===== src/rtl/score_counter.sv =====
// Multi-channel bounded up/down score counter with edge-detected button levels, BCD digits and limit flags.
// Latency: cnt/evt 1 cycle after an input rise, digits 1 cycle behind cnt; no backpressure, every edge is taken.
module score_counter #(
    parameter int NCH     = 2,
    parameter int BW      = 7,
    parameter int MAX_VAL = 99,
    parameter int WRAP    = 0
) (
    input  logic              clk_i,
    input  logic              rst_i,
    input  logic [NCH-1:0]    up_i,
    input  logic [NCH-1:0]    down_i,
    input  logic              clear_i,
    output logic [NCH*BW-1:0] cnt_o,
    output logic [NCH*4-1:0]  tens_o,
    output logic [NCH*4-1:0]  ones_o,
    output logic [NCH-1:0]    at_max_o,
    output logic [NCH-1:0]    at_zero_o,
    output logic [NCH-1:0]    evt_o
);

    localparam logic [BW-1:0] MAX_V = BW'(MAX_VAL);

    logic [NCH-1:0] up_q;
    logic [NCH-1:0] down_q;
    logic [NCH-1:0] inc;
    logic [NCH-1:0] dec;
    logic [NCH-1:0] evt_d;
    logic [BW-1:0]  cnt_q [NCH];
    logic [BW-1:0]  cnt_d [NCH];
    logic [3:0]     tens_d [NCH];
    logic [3:0]     ones_d [NCH];

    // Subtract-10 chain; nine stages cover every value up to 99.
    function automatic logic [7:0] to_bcd(input logic [BW-1:0] v);
        logic [6:0] r;
        logic [3:0] t;
        r = 7'(v);
        t = 4'd0;
        for (int i = 0; i < 9; i++) begin
            if (r >= 7'd10) begin
                r = r - 7'd10;
                t = t + 4'd1;
            end
        end
        return {t, r[3:0]};
    endfunction

    always_comb begin
        inc = up_i & ~up_q;
        dec = down_i & ~down_q;
        for (int c = 0; c < NCH; c++) begin
            cnt_d[c] = cnt_q[c];
            if (clear_i) begin
                cnt_d[c] = '0;
            end else if (inc[c] && !dec[c]) begin
                if (cnt_q[c] == MAX_V) begin
                    if (WRAP != 0) cnt_d[c] = '0;
                end else begin
                    cnt_d[c] = cnt_q[c] + BW'(1);
                end
            end else if (dec[c] && !inc[c]) begin
                if (cnt_q[c] == '0) begin
                    if (WRAP != 0) cnt_d[c] = MAX_V;
                end else begin
                    cnt_d[c] = cnt_q[c] - BW'(1);
                end
            end
            evt_d[c] = (cnt_d[c] != cnt_q[c]);
            {tens_d[c], ones_d[c]} = to_bcd(cnt_q[c]);
        end
    end

    always_comb begin
        cnt_o     = '0;
        at_max_o  = '0;
        at_zero_o = '0;
        for (int c = 0; c < NCH; c++) begin
            cnt_o[c*BW +: BW] = cnt_q[c];
            at_max_o[c]       = (cnt_q[c] == MAX_V);
            at_zero_o[c]      = (cnt_q[c] == '0);
        end
    end

    // Edge history loads even during reset so a held button cannot count on release.
    always_ff @(posedge clk_i) begin
        up_q   <= up_i;
        down_q <= down_i;
        if (!rst_i) begin
            for (int c = 0; c < NCH; c++) cnt_q[c] <= '0;
            evt_o  <= '0;
            tens_o <= '0;
            ones_o <= '0;
        end else begin
            for (int c = 0; c < NCH; c++) begin
                cnt_q[c]          <= cnt_d[c];
                tens_o[c*4 +: 4]  <= tens_d[c];
                ones_o[c*4 +: 4]  <= ones_d[c];
            end
            evt_o <= evt_d;
        end
    end

endmodule


===== config.mk =====
export PLATFORM = asap7
export DESIGN_NAME = score_counter
export DESIGN_NICKNAME = d
export VERILOG_FILES = /design/src/rtl/score_counter.sv
export SDC_FILE = /design/constraint.sdc
export NUM_CORES = 1
export LEC_CHECK = 0
export ABC_AREA = 1
export BUFFER_PORTS_ARGS = -buffer_cell BUFx4_ASAP7_75t_R
export CAP_MARGIN = 10
export CORE_MARGIN = 1.2
export CORE_UTILIZATION = 62
export CORNER = BC
export DETAILED_ROUTE_END_ITERATION = 10
export PLACE_DENSITY = 0.89
export SYNTH_ARGS = -nofsm -noshare
export SYNTH_HDL_FRONTEND = slang
export SYNTH_SLANG_ARGS = --single-unit

===== constraint.sdc =====
# times in ps, capacitances in fF
create_clock -name clk_i -period 783 [get_ports clk_i]
set_input_delay 39.15 -clock clk_i [delete_from_list [all_inputs] [get_ports clk_i]]
set_output_delay 39.15 -clock clk_i [all_outputs]
set_load 10 [all_outputs]

# == Word level (Yosys, flattened, before mapping) ==
# Memory sizes are Yosys's and may differ from the RTL's.
# Cells that the tools add are included.
# totals
in_bits,7
n_memories,1
mem_bits_rw,14
regBits,22
# mem_list
memory,words,width,rd,rd_clocked_by_memory_dff,write_ports,line,text
cnt_q,2,7,2,0,2,29,logic [BW-1:0] cnt_q [NCH];
# op_classes
mux,50
bitwise,6
magnitude_cmp,18
addsub,38
n_eq_ne,4
reduce_logical,10
# op_table
operator,count
$mux 7,28
$ge 7x4->1 const B,18
$sub 7x4->7 const B,16
$mux 4,18
$add 4x1->4 const B,16
$add 7x1->7 const B,2
$eq 7x7->1 const B,2
$logic_not 7->1,2
$ne 7x7->1,2
$sub 7x1->7 const B,2
$sub 4x4->4 const B,2
$and 2x2->2,2
$logic_and 1x1->1,4
$logic_not 1->1,4
$mux 1,4
$not 2->2,2
$or 1x1->1,2

# == Depth between registers and ports, before layout ==
# Gate-level depths: netlist of the first run.
# An unclocked memory read counts as a cell.
# logic_depth
word_depth,19
ltp_mapped,36
ltp_nobuf,35

# == Least setup slack after synthesis of the first run ==
# OpenSTA, ideal clock, no wires.
# synth_timing
kind,register to register
startpoint,mem cnt_q[1][1] (netlist: cnt_q[0][8])
endpoint,reg ones_o[5]
path_buffers,2
stages_incl_launch_ff,33
path_slack_ps,154.2
required_ps,767.7
period_less_slack_ps,628.8
t_arrival_ps,613.5
path_cell_list,DFFHQNx1 BUFx6f INVx1 NAND3x1 NAND2x1 OAI21x1 OAI21x1 AOI21x1 NOR3x2 NAND2x2 XOR2x2 NAND2x2 NAND2x1 NAND2x1 INVx1 OA21x2 BUFx3 INVx2 OR4x1 NAND2x2 OAI21x1 XOR2x2 OAI21x1 INVx2 OAI21x1 NOR2x2 INVx2 NAND2x1 NAND2x1 AOI21x1 AOI21x1 AND2x2 NOR2x2
# synth_rtl
element,line,text
"start, declared",29,
"end signal, assigned by index",98,ones_o[c*4 +: 4] <= ones_d[c];
"end, declared",16,"output logic [NCH*4-1:0] ones_o,"

==> results of run 1 <==
-- layout make-up --
cell class / count / area (um^2) / share of cell area (%)
inverters: 136 / 6.24 / 7.60
clock inverters: 1 / 0.102 / 0.124
multi-input cells: 520 / 57.4 / 69.9
repair buffers: 46 / 4.58 / 5.57
well taps: 80 / 2.33 / 2.84
flip-flops and latches: 36 / 10.5 / 12.8
clock buffers: 7 / 0.977 / 1.19
-- registers in the layout, summed over array words and instances, names as in the netlist --
name,flops
cnt_q,14
down_q,2
evt_o,2
ones_o,8
tens_o,8
up_q,2
-- kinds of logic after synthesis --
| kind of cell | Yosys count | share of synthesized area, % |
|---|---|---|
| xor+xnor | 38 | 7.99 |
| buf+inv | 159 | 11.0 |
| compound gates | 215 | 32.1 |
| simple gates | 267 | 35.1 |
| flops | 36 | 13.8 |
-- path summary, 6_finish.rpt --
| path | depth (start not counted) | to | start | slack, ps |
|---|---|---|---|---|
| max | 32 | ones_o[6] | cnt_q[0][8] | 93 |
| min | 2 | down_q[0] | down_i[0] | 12 |
| max reg2reg | 32 | ones_o[6] | cnt_q[0][8] | 93 |
| min reg2reg | 1 | ones_o[0] | cnt_q[0][0] | 50 |
-- worst reg2reg max path, delay by kind of cell, from the launching register on --
kind | cells | stage delay (ps)
buffers and inverters | 5 | 60
flip-flops | 1 | 66
AO/OA/AOI/OAI | 12 | 297
AND/OR/NAND/NOR | 15 | 260
-- through the flow --
| step | hold WS (ps) | cell area (um^2) | utilization [%] | power [mW] |
|---|---|---|---|---|
| floorplan | 30.0 | 76.3 | - | 0.531 |
| global placement | 46.8 | 80.8 | 67.9 | 0.569 |
| detailed placement | 46.9 | 80.8 | 67.9 | 0.579 |
| CTS | 0.114 | 81.9 | 68.8 | 0.638 |
| global route | 9.59 | 82.1 | 69.0 | 0.662 |
| finish | 11.9 | 82.1 | 69.0 | 0.637 |
-- Yosys cell counts, drive strengths merged --
cell	instances	share of area [%]
OA211	2	0.31
DFFHQN	36	14
OA21	25	3.3
AO221	1	0.19
AOI22	4	0.76
NAND3	20	4.2
AO22	2	0.34
OR2	3	0.34
NOR2	91	11
INV	136	8.2
NAND2	85	11
NOR3	7	1.6
OR4	2	0.27
AOI21	58	8.9
AO21	37	4.2
AOI221	1	0.27
XOR2	38	8.0
OAI21	72	11
OR3	1	0.11
AO32	1	0.15
AND5	4	0.61
AND4	2	0.27
AND3	23	2.6
AND2	29	3.4
BUF	23	2.8
AOI211	9	2.1
OAI22	3	0.57
-- layer usage --
metal / track usage (%) / wire (um)
M7: 0 / 0
M6: 0 / 0
M5: 0.945 / 15
M4: 2.36 / 108
M3: 21.1 / 743
M2: 20.3 / 489
-- report_power, final --
group          total [mW]  internal (mW)  switching [mW]
registers          0.0934         0.0883         0.00508
clock network      0.0605         0.0335          0.0269
logic               0.483          0.172           0.311
total               0.637          0.294           0.343
-- what timing repair did --
action                                 in CTS  in global routing
endpoints found under the hold margin       1                  3
hold buffers                                1                  3
gates resized for setup                     0                  0
==> results.py, run 1 <==
metrics = {
    "pwr": {
        "ir_drop_uv": 6820,
        "leakage_nw": 56.4,
        "powerDensity_mw_per_mm2": 7750,
    },
    "run": {
        "maxCapViolations": 0,
    },
    "critical_path": {
        "worstSetupEndpointType": "register",
        "crit_buf_inv": 5,
        "required_ps": 818,
        "cpPeakStageDelay_ps": 66,
        "crit_fanout": 8,
        "crit_family": "compound AO/OA/AOI/OAI gates",
        "crit_arrival_ps": 725,
        "crit_path_frequent_cell": "AOI21x1",
        "start_kind": "register",
        "slowest_stage": "DFFHQNx1",
        "critPathKind": "register to register",
    },
    "drt": {
        "vias_per_cell": 6.81,
        "ant_nets": 0,
        "wl_mm": 1.36,
        "num_vias": 5629,
        "drc": 0,
        "avgRoutedWirePerCell_um": 1.64,
        "drt_first_pass_iters": 4,
        "drt_iter0_markers": 86,
    },
    "clocking": {
        "cts_buffer_depth": 2,
        "cts_max_level": 2,
        "clk_pin_slew_ps": 19,
        "cts_tree": "built",
        "root_buffer": "BUFx4",
        "clock_latency_ps": 42,
        "cts.sinks": 36,
        "cts_setup_buffers": 0,
        "cts_buffers": 5,
    },
    "placed_design": {
        "numPortBuffers": 42,
        "dp.final_hpwl_mm": 1.17,
        "dp_slack_ps": 91.9,
        "dpl.cell_count": 814,
        "routabilityCongestion": 0.570,
    },
    "floorplanning": {
        "pin_count": 43,
        "dieArea_um2": 182,
        "dieHeight_um": 13.5,
        "coreArea_um2": 119,
        "die_width_um": 13.5,
        "start_util_pct": 64.1,
        "fp-row-count": 40,
    },
    "timing": {
        "period_minus_slack_ps": 690,
        "setup_viol": 0,
        "fin_tns_setup_ps": 0,
        "finalHoldViolCount": 0,
        "relSlewSlack_pct": 57.5,
        "skew_ps": 2.40,
        "rsz0062_at_grt": "false",
        "setup_ws_ps": 93.4,
        "worstMarginPinSlew_ps": 136,
        "maxSlewViolCount": 0,
        "fin_crit_sh_pct": 88.1,
        "max_freq_ghz": 1.45,
    },
    "synthesis": {
        "synth_cell_type_count": 37,
        "synthesis.area_um2": 76.3,
        "syn_avg_cell_area_um2": 0.107,
        "syn-num-nets": 722,
        "yosysSeqAreaShare_pct": 13.8,
        "ys_warn_count": 1,
        "syn_inst": 715,
        "yosys_register_bits": 36,
    },
    "global_route": {
        "grt_pass1_vias": 5430,
        "grt_pass1_wl_mm": 2.35,
        "grt.total_usage_pct": 9.35,
        "grt.overflow.total": 0,
        "grt_max_degree": 17,
    },
    "cells_and_area": {
        "area_growth_syn_to_layout_pct": 7.66,
        "nets": 752,
        "diodes": 0,
        "fillCellCount": 587,
        "final_common_cell": "INVx1",
        "final_cell_count_no_fill": 826,
        "layout_common_cells": "INVx1 (119), NOR2x1 (83), NAND2x1 (74)",
        "drive_above_1_share_pct": 25.2,
    },
    "min_path": {
        "min_path_type": "input port to register",
    },
    "outcome": {
        "outcome": "finished, final reports clean",
    },
}
No activity file was read; power rests on OpenSTA's default activity.
==> run 2, diff against run 1 <==
CORE_ASPECT_RATIO = 1.75   (was not set)
RECOVER_POWER = 50   (was not set)
==> results.py, run 2 (synthesis gave the netlist of run 1 again) <==
metrics = {
    "outcome": {
        "outcome": "finished, final reports clean",
    },
    "clocking": {
        "cts_tree": "built",
        "cts_buffers": 5,
        "cts_setup_buffers": 0,
        "cts_buffer_depth": 2,
        "root_buffer": "BUFx4",
        "clk_pin_slew_ps": 20,
        "cts_max_level": 2,
        "clock_latency_ps": 43,
        "cts.sinks": 36,
    },
    "timing": {
        "rsz0062_at_grt": "false",
        "period_minus_slack_ps": 694,
        "worstMarginPinSlew_ps": 141,
        "fin_tns_setup_ps": 0,
        "max_freq_ghz": 1.44,
        "maxSlewViolCount": 0,
        "setup_viol": 0,
        "skew_ps": 2.76,
        "relSlewSlack_pct": 56.1,
        "finalHoldViolCount": 0,
        "fin_crit_sh_pct": 88.7,
    },
    "cells_and_area": {
        "drive_above_1_share_pct": 25.1,
        "largest_reg_flops": 14,
        "finalCoreUtilization_pct": 69.1,
        "diodes": 0,
        "final_common_cell": "INVx1",
        "layout_common_cells": "INVx1 (120), NOR2x1 (83), NAND2x1 (74)",
        "top_regs": "cnt_q: 14 flops, ones_o: 8 flops, tens_o: 8 flops",
        "area_growth_syn_to_layout_pct": 7.76,
        "final_cell_count_no_fill": 852,
        "fillCellCount": 636,
        "largest-register": "cnt_q",
        "nets": 752,
    },
    "placed_design": {
        "dp.final_hpwl_mm": 1.24,
        "numPortBuffers": 42,
        "routabilityCongestion": 0.598,
        "dpl.cell_count": 840,
    },
    "drt": {
        "ant_nets": 0,
        "vias_per_cell": 6.57,
        "wl_mm": 1.43,
        "num_vias": 5599,
        "drt_iter0_markers": 44,
        "drc": 0,
        "drt_first_pass_iters": 4,
        "avgRoutedWirePerCell_um": 1.67,
    },
    "floorplanning": {
        "fp-row-count": 53,
        "dieHeight_um": 17.1,
        "dieArea_um2": 184,
        "coreArea_um2": 119,
        "die_width_um": 10.8,
        "pin_count": 43,
        "start_util_pct": 64.1,
    },
    "critical_path": {
        "slowest_stage": "DFFHQNx1",
        "rr_startpoint": "cnt_q[0][8]",
        "start_kind": "register",
        "crit_start": "cnt_q[0][8]",
        "cpPeakStageDelay_ps": 67,
        "critPathKind": "register to register",
        "worstSetupEndpointType": "register",
        "crit_arrival_ps": 730,
        "required_ps": 818,
        "crit_fanout": 8,
        "crit_path_frequent_cell": "AOI21x1",
    },
    "pwr": {
        "leakage_nw": 55.7,
        "powerDensity_mw_per_mm2": 7740,
        "ir_drop_uv": 2170,
    },
    "global_route": {
        "grt_pass1_vias": 5555,
        "grt.total_usage_pct": 9.80,
        "grt.busiest_layer": "M3",
        "grt.overflow.total": 0,
        "grt_pass1_wl_mm": 2.39,
        "grt_use_m2_pct": 16.0,
        "grt_util_m3_pct": 26.2,
        "grt_max_degree": 17,
        "grtUsagem4_pct": 1.08,
    },
    "run": {
        "maxCapViolations": 0,
    },
    "min_path": {
        "worst_hold_startpoint": "down_i[0]",
        "min_path_type": "input port to register",
    },
}
==> run 2: changes by cell type in the layout (fill, tap and decap cells not counted), sizes merged <==
cell | before | now
INV | 137 | 138
BUF | 53 | 52
==> run 2: layout make-up <==
| type | instances | area (um^2) | share of cell area (%) |
|---|---|---|---|
| clock buffers | 6 | 0.948 | 1.15 |
| multi-input cells | 520 | 57.4 | 69.8 |
| clock inverters | 2 | 0.190 | 0.231 |
| well taps | 106 | 3.09 | 3.76 |
| repair buffers | 46 | 3.85 | 4.68 |
| flip-flops and latches | 36 | 10.5 | 12.8 |
| inverters | 136 | 6.23 | 7.57 |
==> run 2: stage by stage <==
stage	instance area [um^2]	worst slack, ps	power (mW)	hold slack, ps
after floorplan	76.3	154	0.531	30.0
after global placement	81.5	106	0.571	46.9
after detailed placement	81.5	91.3	0.580	47.1
after CTS	82.9	91.8	0.643	10.6
after global routing	82.2	55.6	0.659	9.82
final	82.2	88.7	0.636	10.6
==> run 2: where the power goes <==
| part | leakage [nW] | internal [mW] | switching (mW) |
|---|---|---|---|
| clock | 0.984 | 0.0342 | 0.0297 |
| sequential | 5.83 | 0.0882 | 0.00485 |
| combinational | 48.8 | 0.166 | 0.313 |
| total | 55.7 | 0.289 | 0.347 |
==> run 2: worst max-delay path, delay by kind of cell (launching register included) <==
kind,cells,cell delay [ps]
compound gates,12,295
buf+inv,5,57
flops,1,67
simple gates,15,255
==> run 2: path summary, 6_finish.rpt <==
path,to,slack (ps),depth (start not counted)
setup / recovery,ones_o[5],89,32
hold / removal,down_q[0],11,2
setup reg to reg,ones_o[5],89,32
hold reg to reg,ones_o[0],47,1
==> run 2: metal layers <==
metal	vias to the layer above	part of all wire [%]	routed length, um
M1	2356	-	-
M2	2998	28	405
M3	202	64	910
M4	43	4.6	65
M5	0	3.0	43
M6	0	0	0
M7	-	0	0
==> run 2: repair_timing <==
item | CTS | global route
hold buffers | 4 | 0
setup endpoints to repair | 0 | 0
resized for setup | 0 | 0
hold endpoints to repair | 4 | 0
==> run 3, diff against run 2 <==
ABC_AREA = not set   (was 1)
CORE_UTILIZATION = 60   (was 62)
PLACE_DENSITY = 0.88   (was 0.89)
==> results.py, run 3 <==
metrics = {
    "placed_design": {
        "dp.final_hpwl_um": 760,
        "dp_slack_ps": 416,
        "dpl.cell_count": 545,
        "routabilityCongestion": 0.485,
        "numPortBuffers": 42,
    },
    "critical_path": {
        "crit_fanout": 23,
        "start_kind": "register",
        "slowest_stage": "DFFHQNx1",
        "crit_buf_inv": 2,
        "worstSetupEndpointType": "register",
        "critPathKind": "register to register",
        "crit_arrival_ps": 412,
        "crit_family": "compound AO/OA/AOI/OAI gates",
        "required_ps": 824,
        "cpPeakStageDelay_ps": 88,
        "path_cells": "INVx1 > AOI221x1 > INVx1 > AOI221x1 > XNOR2x2 > XNOR2x2 > AND4x1 > OA21x2 > OA211x2 > AO21x2",
    },
    "drt": {
        "drc": 0,
        "ant_nets": 0,
        "avgRoutedWirePerCell_um": 1.85,
        "num_vias": 4097,
        "wl_mm": 1.03,
        "drt_iter0_markers": 126,
        "drt_first_pass_iters": 4,
        "vias_per_cell": 7.37,
    },
    "clocking": {
        "cts_buffer_depth": 2,
        "cts_max_level": 2,
        "cts_tree": "built",
        "cts_setup_buffers": 0,
        "clk_pin_slew_ps": 16,
        "cts.sinks": 36,
        "clock_latency_ps": 42,
        "root_buffer": "BUFx4",
        "cts_buffers": 5,
    },
    "pwr": {
        "ir_drop_uv": 965,
        "powerDensity_mw_per_mm2": 3030,
        "internal-power_mw": 0.117,
        "p_comb_share_pct": 25.4,
        "finalPower_mw": 0.169,
        "p_sw_mw": 0.0518,
        "switching_share_pct": 30.7,
        "pwr-share-clk_pct": 29.9,
        "leakage_nw": 39.1,
        "p_seq_share_pct": 44.7,
    },
    "global_route": {
        "grt_pass1_wl_mm": 1.67,
        "grt_pass1_vias": 3751,
        "grt.total_usage_pct": 9.08,
        "grt.overflow.total": 0,
        "grt_max_degree": 26,
    },
    "synthesis": {
        "syn_inst": 454,
        "yosys_register_bits": 36,
        "synthesis.area_um2": 51.4,
        "synth_top_area_share_pct": 20.4,
        "synth_cell_type_count": 40,
        "async_flop_share_pct": 0,
        "synth_top_area_cell": "DFFHQNx1",
        "syn-num-nets": 461,
        "synth_flop_cell": "DFFHQNx1",
        "ys_warn_count": 1,
        "yosys-top-cells-area": "DFFHQNx1 (20%), AO21x1 (7.7%), AND3x1 (6.0%)",
        "ys_top_cells_by_count": "AO21x1 (45), DFFHQNx1 (36), AND3x1 (35), INVx1 (35), AND2x2 (33)",
        "yosysSeqAreaShare_pct": 20.4,
        "yosysMostFrequentCell": "AO21x1",
        "syn_avg_cell_area_um2": 0.113,
    },
    "cells_and_area": {
        "final_cell_count_no_fill": 556,
        "diodes": 0,
        "largest-register": "cnt_q",
        "nets": 474,
        "fillCellCount": 496,
        "layout_common_cells": "AO21x1 (45), INVx1 (36), DFFHQNx1 (36)",
        "area_growth_syn_to_layout_pct": 8.17,
        "final_common_cell": "AO21x1",
        "largest_reg_flops": 14,
        "top_regs": "cnt_q: 14 flops, ones_o: 8 flops, tens_o: 8 flops",
        "drive_above_1_share_pct": 36.5,
    },
    "min_path": {
        "min_path_type": "input port to register",
    },
    "floorplanning": {
        "dieHeight_um": 14.6,
        "coreArea_um2": 82.1,
        "pin_count": 43,
        "fp-row-count": 44,
        "start_util_pct": 62.6,
        "die_width_um": 9.40,
        "dieArea_um2": 138,
    },
    "timing": {
        "setup_ws_ps": 412,
        "fin_tns_setup_ps": 0,
        "fin_crit_sh_pct": 47.4,
        "timing.hold.ws_ps": 3.05,
        "rsz0062_at_grt": "false",
        "max_freq_ghz": 2.69,
        "period_minus_slack_ps": 371,
        "finalHoldViolCount": 0,
        "setup_viol": 0,
        "relSlewSlack_pct": 53.0,
        "maxSlewViolCount": 0,
        "worstMarginPinSlew_ps": 150,
        "skew_ps": 2.60,
    },
    "run": {
        "maxCapViolations": 0,
    },
    "outcome": {
        "outcome": "finished, final reports clean",
    },
}
## run 3: cell types whose count changed in the layout (fill, tap and decap cells not counted), sizes merged, moves of 16 or more
cell,previous run,this run
INV,138,39
OA211,2,23
OAI21,72,10
AOI21,58,16
XOR2,38,1
NOR2,91,26
NAND2,85,29
XNOR2,0,18
NAND3,20,4
OR3,1,19
## run 3: final cells by class
type / count / area, um^2 / area share, %
Multi-Input combinational cell: 341 / 36.1 / 64.9
Sequential cell: 36 / 10.5 / 18.9
Timing Repair Buffer: 45 / 3.89 / 7.00
Tap cell: 88 / 2.57 / 4.61
Inverter: 38 / 1.69 / 3.04
Clock buffer: 7 / 0.816 / 1.47
Clock inverter: 1 / 0.0729 / 0.131
## run 3: power groups by stage
stage	logic (mW)	clock network, mW	registers (mW)
2_1_floorplan	0.0396	0	0.0749
3_3_place_gp	0.0429	0	0.0778
3_5_place_dp	0.0432	0	0.0778
4_1_cts	0.0433	0.0509	0.0754
5_1_grt	0.0443	0.0527	0.0755
6_report	0.0429	0.0505	0.0754
## run 3: cell families (layout without fill, tap and decap cells)
family / count (synthesis) / in the layout / synth area share (%)
simple gates: 171 / 171 / 30.5
buf+inv: 77 / 91 / 9.42
flops: 36 / 36 / 20.4
compound gates: 151 / 151 / 33.7
xor+xnor: 19 / 19 / 5.93
## run 3: final timing paths
kind              slack, ps  depth (start not counted)   endpoint    startpoint
setup / recovery        412                         10  ones_o[5]  cnt_q[0][10]
hold / removal            3                          1  down_q[1]     down_i[1]
hold reg to reg          71                          2  ones_o[4]   cnt_q[0][7]
setup reg to reg        412                         10  ones_o[5]  cnt_q[0][10]
## run 3: routing by layer
metal  vias up  track usage, %  wire (um)
M2        2200            17.7        340
M1        1622               -          -
M7           -               0          0
M5           0            2.06         23
M3         249            21.5        587
M6           0               0          0
M4          26            1.96         75
## run 3: worst reg2reg max path, stage delays in order (launching register included)
cell and delay (ps):
DFFHQNx1 88, INVx1 66, AOI221x1 31, INVx1 15, AOI221x1 24, XNOR2x2 33, XNOR2x2 34, AND4x1 19
OA21x2 18, OA211x2 25, AO21x2 18
## run 3: stage by stage
stage                     utilization (%)  instance area (um^2)
final                                67.7                  55.6
after global routing                 67.7                  55.6
after CTS                            68.3                  56.0
after detailed placement             67.2                  55.2
after global placement               67.2                  55.2
after floorplan                         -                  51.4
## run 3: timing repair
item,CTS,global route
endpoints found under the setup margin,0,0
gates resized for setup,0,0
hold buffers,0,3
hold endpoints to repair,0,3
